$ cat src/rtl/alu_pkg.sv
`default_nettype none
// ============================================================================
// Module      : alu_pkg
// Description : Shared ALU constants and the carry-lookahead helper function.
// Revision    : 1.0 - initial release
// ============================================================================
package alu_pkg;

    localparam int   XLEN       = 64;
    localparam int   CLA_BLK_W  = 16;
    localparam logic ALU_OP_ADD = 1'b0;
    localparam logic ALU_OP_SUB = 1'b1;

    // Carry into position n (0..4) of a 4-wide generate/propagate group,
    // built as a flat sum of products so no carry ripples between positions.
    function automatic logic cla4_carry(
        input logic [3:0] g,
        input logic [3:0] p,
        input logic       cin,
        input int         n
    );
        logic v_acc;
        logic v_term;
        v_acc = cin;
        for (int k = 0; k < 4; k++) begin
            if (k < n) v_acc = v_acc & p[k];
        end
        for (int j = 0; j < 4; j++) begin
            if (j < n) begin
                v_term = g[j];
                for (int k = 0; k < 4; k++) begin
                    if ((k > j) && (k < n)) v_term = v_term & p[k];
                end
                v_acc = v_acc | v_term;
            end
        end
        return v_acc;
    endfunction

endpackage : alu_pkg
`default_nettype wire

$ cat src/rtl/add_sub_64bit_reg_cla_16.sv
`default_nettype none
// ============================================================================
// Module      : cla_16
// Description : 16-bit carry-lookahead adder made of four 4-bit groups,
//               exporting block generate/propagate for a higher lookahead level.
// Revision    : 1.0 - initial release
// ============================================================================
module cla_16
    import alu_pkg::*;
(
    input  logic [15:0] i_a,
    input  logic [15:0] i_b,
    input  logic        i_cin,
    output logic [15:0] o_sum,
    output logic        o_g,
    output logic        o_p,
    output logic        o_cout
);

    logic [15:0] w_g;
    logic [15:0] w_p;
    logic [15:0] w_c;
    logic [3:0]  w_grp_g;
    logic [3:0]  w_grp_p;
    logic [3:0]  w_grp_cin;

    assign w_g = i_a & i_b;
    assign w_p = i_a ^ i_b;

    generate
        for (genvar k = 0; k < 4; k++) begin : g_grp
            assign w_grp_g[k]   = cla4_carry(w_g[4*k +: 4], w_p[4*k +: 4], 1'b0, 4);
            assign w_grp_p[k]   = &w_p[4*k +: 4];
            assign w_grp_cin[k] = cla4_carry(w_grp_g, w_grp_p, i_cin, k);
            for (genvar n = 0; n < 4; n++) begin : g_bit
                assign w_c[4*k + n] = cla4_carry(w_g[4*k +: 4], w_p[4*k +: 4], w_grp_cin[k], n);
            end
        end
    endgenerate

    assign o_sum  = w_p ^ w_c;
    assign o_g    = cla4_carry(w_grp_g, w_grp_p, 1'b0, 4);
    assign o_p    = &w_grp_p;
    assign o_cout = cla4_carry(w_grp_g, w_grp_p, i_cin, 4);

endmodule : cla_16
`default_nettype wire

$ cat src/rtl/add_sub_64bit_reg.sv
`default_nettype none
// ============================================================================
// Module      : add_sub_64bit_reg
// Description : Two's-complement adder/subtractor with registered result,
//               carry-out and signed-overflow flag (1-cycle latency).
// Revision    : 1.0 - initial release
// ============================================================================
module add_sub_64bit_reg
    import alu_pkg::*;
#(
    parameter int WIDTH = XLEN
) (
    input  logic             clk,
    input  logic             rst_n,
    input  logic             in_valid,
    input  logic [WIDTH-1:0] a,
    input  logic [WIDTH-1:0] b,
    input  logic             mode,
    output logic             out_valid,
    output logic [WIDTH-1:0] s,
    output logic             cout,
    output logic             ovf
);

    localparam int NBLK = WIDTH / CLA_BLK_W;

    logic             w_is_sub;
    logic             w_cin;
    logic [WIDTH-1:0] w_b_eff;
    logic [WIDTH-1:0] w_sum;
    logic [NBLK-1:0]  w_blk_g;
    logic [NBLK-1:0]  w_blk_p;
    logic [NBLK-1:0]  w_blk_cout;
    logic [NBLK:0]    w_blk_c;
    logic             w_ovf;
    logic             w_unused_blk_cout;

    logic             r_valid;
    logic [WIDTH-1:0] r_s;
    logic             r_cout;
    logic             r_ovf;

    // Subtraction is a + ~b + 1.
    assign w_is_sub = (mode == ALU_OP_SUB);
    assign w_b_eff  = b ^ {WIDTH{w_is_sub}};
    assign w_cin    = w_is_sub;

    generate
        for (genvar i = 0; i < NBLK; i++) begin : g_blk
            cla_16 u_cla (
                .i_a    (a[CLA_BLK_W*i +: CLA_BLK_W]),
                .i_b    (w_b_eff[CLA_BLK_W*i +: CLA_BLK_W]),
                .i_cin  (w_blk_c[i]),
                .o_sum  (w_sum[CLA_BLK_W*i +: CLA_BLK_W]),
                .o_g    (w_blk_g[i]),
                .o_p    (w_blk_p[i]),
                .o_cout (w_blk_cout[i])
            );
        end
    endgenerate

    // Second-level lookahead: every block carry-in is a flat sum of products
    // over block generate/propagate, so no carry ripples across blocks.
    always_comb begin : p_lookahead
        logic v_acc;
        logic v_term;
        w_blk_c = '0;
        v_acc   = 1'b0;
        v_term  = 1'b0;
        for (int i = 0; i <= NBLK; i++) begin
            v_acc = w_cin;
            for (int k = 0; k < NBLK; k++) begin
                if (k < i) v_acc = v_acc & w_blk_p[k];
            end
            for (int j = 0; j < NBLK; j++) begin
                if (j < i) begin
                    v_term = w_blk_g[j];
                    for (int k = 0; k < NBLK; k++) begin
                        if ((k > j) && (k < i)) v_term = v_term & w_blk_p[k];
                    end
                    v_acc = v_acc | v_term;
                end
            end
            w_blk_c[i] = v_acc;
        end
    end

    // Block carry-outs are superseded by the lookahead carry vector.
    assign w_unused_blk_cout = ^w_blk_cout;

    assign w_ovf = (a[WIDTH-1] == w_b_eff[WIDTH-1]) && (w_sum[WIDTH-1] != a[WIDTH-1]);

    always_ff @(posedge clk or negedge rst_n) begin
        if (!rst_n) begin
            r_valid <= 1'b0;
            r_s     <= '0;
            r_cout  <= 1'b0;
            r_ovf   <= 1'b0;
        end else begin
            r_valid <= in_valid;
            if (in_valid) begin
                r_s    <= w_sum;
                r_cout <= w_blk_c[NBLK];
                r_ovf  <= w_ovf;
            end
        end
    end

    assign out_valid = r_valid;
    assign s         = r_s;
    assign cout      = r_cout;
    assign ovf       = r_ovf;

endmodule : add_sub_64bit_reg
`default_nettype wire

$ cat config.mk
export PLATFORM = ihp-sg13g2
export DESIGN_NAME = add_sub_64bit_reg
export DESIGN_NICKNAME = d
export VERILOG_FILES = /design/src/rtl/alu_pkg.sv /design/src/rtl/add_sub_64bit_reg_cla_16.sv /design/src/rtl/add_sub_64bit_reg.sv
export SDC_FILE = /design/constraint.sdc
export NUM_CORES = 1
export LEC_CHECK = 0
export BUFFER_PORTS_ARGS = -buffer_cell sg13g2_buf_2
export CAP_MARGIN = 40
export CORE_ASPECT_RATIO = 1.2
export CORE_MARGIN = 25
export CORE_UTILIZATION = 58
export DETAILED_ROUTE_END_ITERATION = 10
export MAX_ROUTING_LAYER = Metal4
export PLACE_DENSITY = 0.83
export RECOVER_POWER = 50
export SYNTH_ARGS = -nofsm -noshare
export SYNTH_HDL_FRONTEND = slang
export SYNTH_SLANG_ARGS = --single-unit
$ cat constraint.sdc
create_clock -name clk -period 3.43 [get_ports clk]
set_input_delay 0 -clock clk [delete_from_list [all_inputs] [get_ports clk]]
set_output_delay 0 -clock clk [all_outputs]
set_load 0.01 [all_outputs]
Word-level counts from Yosys, hierarchy flattened
Index checks and enable logic that the tools add are counted.
{"block": "word_totals", "regBits": 67, "input_bits": 132, "output_inout_bits": 67}
{"block": "op_classes", "eq_ne": 2, "n_bitwise": 393, "n_reduce_logical": 21}
{"operator": "$and 1x1->1", "count": 190}
{"operator": "$or 1x1->1", "count": 190}
{"operator": "$xor 16x16->16", "count": 8}
{"operator": "$and 16x16->16", "count": 4}
{"operator": "$reduce_and 16->1", "count": 4}
{"operator": "$reduce_and 4->1", "count": 16}
{"operator": "$xor 64x64->64", "count": 1}
{"operator": "$eq 1x1->1", "count": 1}
{"operator": "$logic_and 1x1->1", "count": 1}
{"operator": "$ne 1x1->1", "count": 1}

Logic depth before layout (Yosys ltp)
Gate-level depths: netlist (run 1).
{"block": "logic_depth", "ltp_word": 34, "mapped_depth": 24}

By module
From an unflattened synthesis (run 1), not the netlist that was laid out.
{"block": "hier_totals", "cells_unflattened": 793, "hier_area_um2": 11804.5}
{"module": "cla_16", "cells_each": 142, "instances": 4, "area_per_inst_um2": 1513.2}
{"module": "add_sub_64bit_reg", "cells_each": 225, "instances": 1, "area_per_inst_um2": 5751.6}

Worst setup path after synthesis (run 1)
No wires, ideal clock.
{"block": "synth_timing", "path_kind": "input to register", "start": "input mode", "end": "register r_s[63], in the netlist s[63]", "required_time_ns": 3.311, "arrival_ns": 2.411, "setup_time_ns": 0.119, "cell_stages": 20, "slack_ns": 0.900, "path_cell_list": "buf_8 > buf_16 > or2_1 > a221oi_1 > nor2b_1 > or3_1 > nor3_1 > nor4_1 > a221oi_1 > a21o_2 > a21oi_2 > o21ai_1 > a22oi_1 > nor3_2 > o21ai_1 > a221oi_1 > buf_4 > mux2_1 > a21o_1 > nand3_1"}
{"block": "synth_between", "elab_chain_len": 32}
{"item": "start: declaration", "line": "add_sub_64bit_reg.sv:18", "rtl": "input logic mode,"}
{"item": "$xor 64x64->64", "line": "add_sub_64bit_reg.sv:45", "rtl": "assign w_b_eff = b ^ {WIDTH{w_is_sub}};"}
{"item": "$and 16x16->16 or $xor 16x16->16 (tied branches)", "line": "add_sub_64bit_reg_cla_16.sv:27, add_sub_64bit_reg_cla_16.sv:28"}
{"item": "$and 1x1->1 (3 in series)", "line": "alu_pkg.sv:32", "rtl": "if ((k > j) && (k < n)) v_term = v_term & p[k];"}
{"item": "$or 1x1->1 (3 in series)", "line": "alu_pkg.sv:34", "rtl": "v_acc = v_acc | v_term;"}
{"item": "$and 1x1->1 (3 in series)"}
{"item": "$or 1x1->1 (3 in series)", "line": "alu_pkg.sv:34"}
{"item": "$and 1x1->1 (2 in series)", "line": "add_sub_64bit_reg.sv:79", "rtl": "if ((k > j) && (k < i)) v_term = v_term & w_blk_p[k];"}
{"item": "$or 1x1->1 (3 in series)", "line": "add_sub_64bit_reg.sv:81", "rtl": "v_acc = v_acc | v_term;"}
{"item": "$and 1x1->1 (3 in series)", "line": "alu_pkg.sv:26", "rtl": "if (k < n) v_acc = v_acc & p[k];"}
{"item": "$or 1x1->1 (3 in series)", "line": "alu_pkg.sv:34"}
{"item": "$and 1x1->1 (3 in series)", "line": "alu_pkg.sv:26"}
{"item": "$or 1x1->1 (3 in series)", "line": "alu_pkg.sv:34"}
{"item": "$xor 16x16->16 (*)", "line": "add_sub_64bit_reg_cla_16.sv:41", "rtl": "assign o_sum = w_p ^ w_c;"}
{"item": "end signal: assignment", "line": "add_sub_64bit_reg.sv:102", "rtl": "r_s <= w_sum;"}
{"item": "end: declaration", "line": "add_sub_64bit_reg.sv:39", "rtl": "logic [WIDTH-1:0] r_s;"}
Mark *: on every way between the ends. The rest lies on a longest branch, timed or not.
A chain may end at the register's enable or synchronous reset.

Final worst setup path (run 1)
{"block": "layout_timing", "start": "input a[0]", "end": "register r_s[63], in the netlist s[63]"}
{"block": "layout_between", "elab_chain_len": 31}
{"item": "start: declaration", "line": "add_sub_64bit_reg.sv:16", "rtl": "input logic [WIDTH-1:0] a,"}
{"item": "$and 16x16->16", "line": "add_sub_64bit_reg_cla_16.sv:27", "rtl": "assign w_g = i_a & i_b;"}
{"item": "$and 1x1->1 (3 in series)", "line": "alu_pkg.sv:32"}
{"item": "$or 1x1->1 (3 in series)", "line": "alu_pkg.sv:34"}
{"item": "$and 1x1->1 (3 in series)"}
{"item": "$or 1x1->1 (3 in series)", "line": "alu_pkg.sv:34"}
{"item": "$and 1x1->1 (2 in series)", "line": "add_sub_64bit_reg.sv:79"}
{"item": "$or 1x1->1 (*) (3 in series)", "line": "add_sub_64bit_reg.sv:81"}
{"item": "$and 1x1->1 (*) (3 in series)", "line": "alu_pkg.sv:26"}
{"item": "$or 1x1->1 (*) (3 in series)", "line": "alu_pkg.sv:34"}
{"item": "$and 1x1->1 (*) (3 in series)", "line": "alu_pkg.sv:26"}
{"item": "$or 1x1->1 (*) (3 in series)", "line": "alu_pkg.sv:34"}
{"item": "$xor 16x16->16 (*)", "line": "add_sub_64bit_reg_cla_16.sv:41"}
Marks and branches as above.

==> results.md, run 1 <==
- Outcome: complete, but fails checks
- Failing checks: fanout limit
- Setup slack at placement: 153.5 ps
- Synthesized instance count: 1236
- Netlist Area Pre-Place: 15110 um2
- Mean Syn Cell Area: 12.22 um2
- Synthesis-stage register bit count: 67
- # fillers: 1350
- Worst slew margin: 84.87%
- Vias: 9073
- Core ar.: 25540 um2
- Maxcap violations: 0
- Initial DRC count: 638
- Final WS setup: 381.7 ps
- Pwr per Cell Area: 199.1 nW/um2
- Dpl hpwl: 30360 um
- Fin crit period: 3048 ps
- Hold Path Class: in -> reg
- P_sw: 0.0009789 W
- CTS Buf Count: 17
- Drt wl/cell: 25.88 um
- Antenna viol nets, final: 0
- H-tree depth: 4
- Period utilization: 88.87%
- IO Port Bufs: 198
- Setup Skew: 0 ps
- Highest clock rate: 328.0 MHz
- Sequential-to-total area share from yosys stat: 21.73%
- CP Max Fanout: 8
- Netlist cell types: 34
- Post-route setup TNS: 0 ps
- Initial antenna violation count: 0
- Power consumption: 0.003453 W
- Logic pwr share: 30.3%
- Synth top cells by count: 127 x xnor2_1, 119 x o21ai_1, 117 x a21oi_1, 115 x nor2_1, 87 x nand2_1
- Vias per inst: 6.296
- Vias in the first global route: 8536
- GP Congestion: 0.7010
- Seq pwr share: 39.8%
- ANT cells: 0
- Sw Share: 28.35%
- Die W: 197.3 um
- Pleak: 612.8 nW
- Clk pin slew, worst setup/hold paths: 30 ps
- Startpoint types: input port
- First-pass GRT wire length: 56660 um
- Largest net degree at the start of global routing: 17
- Area contributors post-synth: dfrbpq_1 22%, xnor2_1 12%, o21ai_1 7.1%, a21oi_1 7.0%, xor2_1 6.1%
- Worst vdd ir: 9.052 mV
- Clock Power Share: 29.9%
- Max Slew Vio Count: 0
- Die Area: 44760 um2
- Synthesis-to-finish area growth: 14.83%
- RSZ-0062 raised after global routing: false
- CTS tree: done
- Yosys warnings: 1
- Cell with the most instances after synthesis: xnor2_1
- DRT Pass-1 Iters: 5
- Yosys top cell area share: 21.73%
- Initial core utilization: 59.16%
- Die height: 226.8 um
- Clk buf depth: 2
- Layout net count: 1562
- CP required: 3600 ps
- GRT Total Usage: 14.95%
- Hold Vio Cnt, Final: 0
- Root Driver: buf_8
- Top_reg_cell synth: dfrbpq_1
- Row count: 46
- Number of clock sinks: 67
- Capturing element type of the critical path: flip-flop
- Final setup violation count: 0
- Crit path DAT: 3220 ps
- Clk Latency, worst-skew pair: 290 ps
- Drc violations: 0
- Final wirelength: 37290 um
- Power Internal: 0.002474 W
- Grt total ovfl: 0
- Mapped Nets: 1368
- Crit Path Class: in -> reg
- Num ports: 199
- Share of post-route cells with drive strength above 1: 11.03%
- Top cell type by total area after synthesis: dfrbpq_1
- Worst-Margin Slew: 379.3 ps
- Max-fanout violation count: 1
- N_taps: 0
-- per-stage QoR --
stage	area [um2]	hold slack (ps)	utilization (%)	std cells
global route	17350	1.379	67.93	1441
detailed placement	16540	189.4	64.76	1404
global placement	16540	184.8	64.76	1404
finish	17350	29.68	67.93	1441
CTS	17440	2.370	68.29	1439
floorplan	15110	32.23	-	1236
-- flip-flops by register name, summed over array words and instances (netlist names) --
name / count
s: 64
out_valid: 1
cout: 1
ovf: 1
-- power by group through the flow --
stage               Clock [W]  Combinational [W]  Sequential, W
CTS                   0.00104            0.00108        0.00138
detailed placement          0            0.00107        0.00139
global route          0.00109            0.00115        0.00139
global placement            0            0.00104        0.00138
finish                0.00103            0.00105        0.00137
floorplan                   0           0.000660        0.00141
-- per-layer routing --
layer / track usage, % / wire (um)
Metal3: 14.62 / 14580
Metal4: 0.3269 / 2118
Metal2: 30.00 / 20600
Metal5: - / 0
-- final cells by class --
cell class	count	area, um2	area share (%)
multi-input cells	1001	10530	60.70
flip-flops and latches	67	3282	18.92
repair buffers	289	2422	13.96
clock buffers	17	749.3	4.319
inverters	54	293.9	1.694
clock inverters	13	70.76	0.4079
-- cells in the final DEF (no fill, tap or decap), types with 29 or more instances in the layout --
master | synthesis | routed
xnor2_1 | 127 | 127
nand3_1 | 36 | 36
nand2_1 | 87 | 87
nand2b_1 | 46 | 46
dfrbpq_1 | 67 | 67
buf_1 | 84 | 144
a21oi_1 | 117 | 117
inv_1 | 54 | 67
buf_2 | 17 | 136
xor2_1 | 63 | 63
o21ai_1 | 119 | 119
a21o_1 | 29 | 29
a22oi_1 | 33 | 33
mux2_1 | 38 | 38
nor2b_1 | 41 | 41
nor3_1 | 30 | 30
nor2_1 | 115 | 115
-- repair_timing --
action                                 in CTS  in global routing
endpoints found under the hold margin       8                  2
setup buffers                               0                  0
gates resized for setup                     0                  0
hold buffers                                5                  2
-- worst paths after layout --
kind | start | endpoint | slack, ps | cells past startpoint
setup / recovery | a[0] | s[63] | 380 | 20
hold / removal | b[61] | s[61] | 30 | 4
setup reg to reg | ovf | ovf | 2920 | 2
hold reg to reg | s[6] | s[6] | 290 | 2
max in group asynchronous | rst_n | s[23] | 2310 | 5
min in group asynchronous | rst_n | s[0] | 270 | 2
-- critical path, stage by stage --
cell           delay (ps)
dlygate4sd3_1         360
buf_2                 120
nand2b_1              120
a21o_1                140
nand4_1                50
nand4_1               190
a221oi_1              230
o21ai_1               120
a221oi_1              220
a21o_2                180
nand2_1                90
a21oi_1               130
a22oi_1               120
nor3_2                220
o21ai_1               120
a221oi_1              190
buf_1                 240
mux2_1                220
a21o_1                130
nand3_1                50
-- cell families after synthesis --
kind of cell / count (synthesis) / synth area share, %
xor+xnor: 190 / 18.26
simple gates: 451 / 25.59
compound gates: 322 / 21.29
mux: 38 / 4.564
flops: 67 / 21.73
buf+inv: 168 / 8.575
(Power assumes the default switching activity.)
==> inputs of run 2 (changes only) <==
- CORE_UTILIZATION: 58 -> 53
- PLACE_DENSITY: 0.83 -> 0.8
- clock period: 3.43 -> 2.8 ns (I/O delays scaled with it)
==> run 2 against run 1 <==
  * The flow still finishes with violations (fanout limit)
  * Core utilization is 4.5 points lower
  * Clock skew stayed put
  * Power is 23% higher
  * Sequential share of layout area is 0.34 points lower
  * Register-to-register slack worse by 640 ps
  * Clock power is 22% higher
  * Global-route usage is 0.82 points lower
  * Cell count is 2.2% higher
  * Sequential power is 23% higher
  * Largest power group unchanged
  * Highest routed layer unchanged
==> results.md, run 2 (synthesis gave the netlist of run 1 again) <==
- RSZ-0062 raised after global routing: false
- Pleak: 737.0 nW
- Clk Latency, worst-skew pair: 300 ps
- Drt wl/cell: 25.23 um
- Power consumption: 0.004243 W
- Worst vdd ir: 4.976 mV
- Layout net count: 1594
- Startpoint types: input port
- Share of post-route cells with drive strength above 1: 11.41%
- Crit path DAT: 2730 ps
- IO Port Bufs: 198
- Root Driver: buf_8
- Capturing element type of the critical path: flip-flop
- Dpl hpwl: 30760 um
- Die Area: 47960 um2
- Critical path's slowest cell: a221oi_1
- Period utilization: 90.85%
- Fin crit period: 2544 ps
- Number of clock sinks: 67
- Final setup violation count: 0
- DR WL Metal3: 14900 um
- Wl on Metal2: 20650 um
- Die height: 235.0 um
- ANT cells: 0
- Hold Vio Cnt, Final: 0
- Grt total ovfl: 0
- Vias per inst: 6.143
- Commonest non-fill, non-tap cells in the layout: 171 x buf_1, 138 x buf_2, 127 x xnor2_1
- N_taps: 0
- Antenna viol nets, final: 0
- Drc violations: 0
- Hold Path Class: in -> reg
- Synthesis-to-finish area growth: 16.92%
- Initial antenna violation count: 0
- Max Slew Vio Count: 0
- CTS tree: done
- Critical-path cell list: buf_2 -> buf_8 -> buf_2 -> buf_1 -> xor2_1 -> nand2_1 -> o21ai_1 -> nand2_1 -> a221oi_1 -> nor2b_1 -> a221oi_1 -> buf_1 -> a221oi_1 -> nand2b_1 -> a21oi_1 -> nor2b_1 -> o21ai_1 -> nand2_1 -> buf_1 -> nor3_1 -> nand3b_1 -> xnor2_1 -> a21oi_1
- Worst slew margin: 88.18%
- Max reg flops: 64
- DRT Pass-1 Iters: 5
- First-pass GRT wire length: 56920 um
- Largest net degree at the start of global routing: 17
- Die W: 204.1 um
- Max-fanout violation count: 1
- Maxcap violations: 0
- Initial DRC count: 640
- Vias: 9049
- H-tree depth: 4
- Crit Path Class: in -> reg
- CP Max Fanout: 8
- Worst-Margin Slew: 296.5 ps
- Outcome: complete, but fails checks
- WP buf/inv: 6
- GP Congestion: 0.6787
- Commonest non-fill, non-tap cell in the layout: buf_1
- Setup Skew: 0 ps
- CTS Buf Count: 17
- Clk pin slew, worst setup/hold paths: 30 ps
- Core ar.: 27870 um2
- Clk buf depth: 2
- Failing checks: fanout limit
- Initial core utilization: 54.21%
- Largest delay share family, worst path: simple AND/OR/NAND/NOR gates
- Metal4 routed WL: 1612 um
- Delay of the slowest critical-path stage: 220 ps
- Highest clock rate: 393.1 MHz
- Pwr per Cell Area: 240.2 nW/um2
- Num ports: 199
- GRT Total Usage: 14.13%
- Final wirelength: 37160 um
- Post-route setup TNS: 0 ps
- Row count: 48
- Vias in the first global route: 8627
- CP required: 2980 ps
[run 2: final cells by class]
type                    instances  area, um2
multi-input cells            1001      10540
inverters                      54      293.9
fillers                      1564      10200
clock buffers                  17      749.3
flip-flops and latches         67       3282
clock inverters                13      70.76
repair buffers                321       2729
[run 2: what timing repair did]
item,4_1_cts,5_1_grt
endpoints found under the setup margin,0,12
setup buffers,0,9
gates resized for setup,0,6
hold endpoints to repair,10,0
hold buffers,5,0
[run 2: metal layers]
metal / vias up / share of wire [%] / global-route usage [%]
Metal1: 4683 / - / -
Metal2: 4094 / 56 / 27.14
Metal3: 272 / 40 / 14.57
Metal4: 0 / 4.3 / 0.5436
Metal5: - / 0 / -
[run 2: worst paths after layout]
path / from / to / slack (ps) / cells past startpoint
setup / recovery: mode / s[47] / 260 / 23
hold / removal: b[57] / s[57] / 40 / 4
setup reg to reg: ovf / ovf / 2280 / 2
hold reg to reg: s[41] / s[41] / 290 / 2
max in group asynchronous: rst_n / s[19] / 1540 / 5
min in group asynchronous: rst_n / s[37] / 350 / 2
[run 2: worst reg2reg max path: stages, from the launching register on]
cell and delay (ps):
dfrbpq_1 180, nor2b_1 70, or3_1 150
[run 2: through the flow]
| stage | cell area, um2 | worst slack [ps] | hold WS (ps) | utilization [%] | std cells |
|---|---|---|---|---|---|
| final | 17670 | 256.1 | 38.26 | 63.39 | 1473 |
| after global routing | 17670 | 1.230 | 37.53 | 63.39 | 1473 |
| after detailed placement | 16800 | -57.28 | 224.4 | 60.28 | 1429 |
| after CTS | 17700 | 95.41 | 10.71 | 63.52 | 1464 |
| after floorplan | 15110 | 270.5 | 32.23 | - | 1236 |
| after global placement | 16800 | 3.894 | 224.9 | 60.28 | 1429 |
[run 2: report_power, final]
group	internal [W]	switching (W)	total (W)
sequential	0.00160	0.0000846	0.00168
combinational	0.000583	0.000715	0.00130
clock	0.000869	0.000392	0.00126
total	0.00305	0.00119	0.00424
==> inputs of run 3 (changes only) <==
- CTS_BUF_LIST: unset -> sg13g2_buf_8
==> run 3 against run 2 <==
  * The run still ends with fanout limit unresolved
  * Non-clock buffer count decreased by 9
  * Highest routed layer unchanged
  * Cell count decreased by 0.61%
  * Final area is 2.6% lower
  * Global-route usage decreased by 0.20 points
  * Critical path depth shrank 1
  * Setup slack got worse by 54 ps
  * Critical path type unchanged
  * Sequential share of layout area grew 0.51 points
==> results.md, run 3 (synthesis gave the netlist of run 1 again) <==
- Outcome: complete, but fails checks
- Failing checks: fanout limit
- Multi-input logic area: 10540 um2
- Maxcap violations: 0
- Setup Skew: 0 ps
- Period utilization: 92.79%
- Antenna viol nets, final: 0
- Final core utilization: 61.71%
- Initial core utilization: 54.21%
- GRT Total Usage: 13.93%
- Clk pin slew, worst setup/hold paths: 30 ps
- First-pass GRT wire length: 56510 um
- Pleak: 750.2 nW
- Die W: 204.1 um
- IO Port Bufs: 198
- Share of post-route cells with drive strength above 1: 11.41%
- R2R cell count: 2
- Wl on Metal2: 19980 um
- Worst slew margin: 88.72%
- Grt total ovfl: 0
- Worst vdd ir: 4.249 mV
- Metal4 routed WL: 1902 um
- Row count: 48
- # fillers: 1608
- Synthesis-to-finish area growth: 13.82%
- Root Driver: buf_8
- Post-route setup TNS: 0 ps
- Initial antenna violation count: 0
- Vias per inst: 6.145
- Die height: 235.0 um
- N_taps: 0
- Clk Latency, worst-skew pair: 230 ps
- Register-to-register path setup slack: 2280 ps
- Final wirelength: 36660 um
- Initial DRC count: 603
- Sw Share: 29.64%
- Critical path's slowest cell: and4_1
- Pwr per Cell Area: 217.6 nW/um2
- Commonest non-fill, non-tap cell in the layout: buf_1
- Dpl hpwl: 30760 um
- Max reg flops: 64
- Setup crit start: mode
- DR WL Metal3: 14780 um
- CP required: 2920 ps
- Logic pwr share: 34.4%
- H-tree depth: 4
- GP Congestion: 0.6787
- Vias: 8996
- Layout net count: 1585
- Seq pwr share: 44.9%
- Vias in the first global route: 8634
- CP Capture Point: cout
- Max-fanout violation count: 1
- Hold Path Class: in -> reg
- Commonest non-fill, non-tap cells in the layout: 167 x buf_1, 139 x buf_2, 127 x xnor2_1
- Register area: 3282 um2
- Critical-path cell list: buf_2 -> buf_8 -> buf_2 -> nor2b_1 -> a22oi_1 -> o21ai_1 -> a22oi_1 -> and4_1 -> a221oi_1 -> o21ai_1 -> and2_1 -> a21oi_2 -> o21ai_1 -> a22oi_1 -> nor3_2 -> o21ai_1 -> a221oi_1 -> buf_2 -> buf_1 -> a21oi_1 -> nor2_1 -> o21ai_1
- Capturing element type of the critical path: flip-flop
- Fin crit period: 2598 ps
- Core ar.: 27870 um2
- Delay of the slowest critical-path stage: 190 ps
- Power Internal: 0.002632 W
- Crit Path Class: in -> reg
- CTS tree: done
- Worst-Margin Slew: 282.9 ps
- Hold Vio Cnt, Final: 0
- Number of clock sinks: 67
- Clock Power Share: 20.7%
- Worst reg2reg startpoint: ovf
- ANT cells: 0
- Final setup violation count: 0
- Largest net degree at the start of global routing: 17
- Startpoint types: input port
- DRT Pass-1 Iters: 5
- CTS Buf Count: 17
- CP Max Fanout: 8
- Max Slew Vio Count: 0
- Reg2Reg Capture Point: ovf
- Drc violations: 0
- Num ports: 199
- Drt wl/cell: 25.04 um
- CP most frequent cell: o21ai_1
- Highest clock rate: 384.9 MHz
- Clk buf depth: 2
- Die Area: 47960 um2
- RSZ-0062 raised after global routing: false
- Crit path DAT: 2710 ps
- P_sw: 0.001109 W
==> run 3: worst max-delay path: cells and delay by family <==
family	cells	cell delay, ps
compound gates	12	1410
simple gates	5	630
buf+inv	5	660
==> run 3: how the worst min path moves through the flow <==
| stage | startpoint | depth (start not counted) | to |
|---|---|---|---|
| 6_report | a[0] | 3 | s[0] |
| 5_1_grt | a[7] | 4 | s[7] |
| 4_1_cts | a[0] | 3 | s[0] |
| 3_5_place_dp | rst_n | 1 | s[37] |
| 3_3_place_gp | rst_n | 1 | s[37] |
| 2_1_floorplan | in_valid | 0 | out_valid |
==> run 3: repair_timing <==
action,CTS,global route
hold endpoints to repair,4,0
hold buffers,1,0
setup endpoints to repair,0,7
setup buffers,0,4
gates resized for setup,0,3
==> run 3: power groups by stage <==
stage	combinational [W]	clock, W	sequential, W
after floorplan	0.000808	0	0.00173
after global placement	0.00130	0	0.00169
after detailed placement	0.00133	0	0.00170
after CTS	0.00134	0.000788	0.00169
after global routing	0.00143	0.000831	0.00170
final	0.00129	0.000775	0.00168
==> run 3: through the flow <==
stage / power [W] / hold WS (ps) / cell area, um2 / worst slack [ps] / cells
after floorplan: 0.002536 / 32.23 / 15110 / 270.5 / 1236
after global placement: 0.002991 / 224.9 / 16800 / 3.894 / 1429
after detailed placement: 0.003028 / 224.4 / 16800 / -57.28 / 1429
after CTS: 0.003815 / 35.95 / 17290 / 193.6 / 1460
after global routing: 0.003961 / 54.98 / 17200 / 4.813 / 1464
final: 0.003742 / 58.41 / 17200 / 201.9 / 1464
==> run 3: routing by layer <==
| layer | part of all wire, % | track usage (%) | vias to the layer above |
|---|---|---|---|
| Metal1 | - | - | 4662 |
| Metal2 | 55 | 26.56 | 4020 |
| Metal3 | 40 | 14.60 | 314 |
| Metal4 | 5.2 | 0.4422 | 0 |
| Metal5 | 0 | - | - |
==> run 3: area by class of cell <==
cell class | instances | share of cell area [%]
inverters | 54 | 1.709
flip-flops and latches | 67 | 19.09
repair buffers | 312 | 15.16
clock inverters | 13 | 0.4115
clock buffers | 17 | 2.332
multi-input cells | 1001 | 61.30
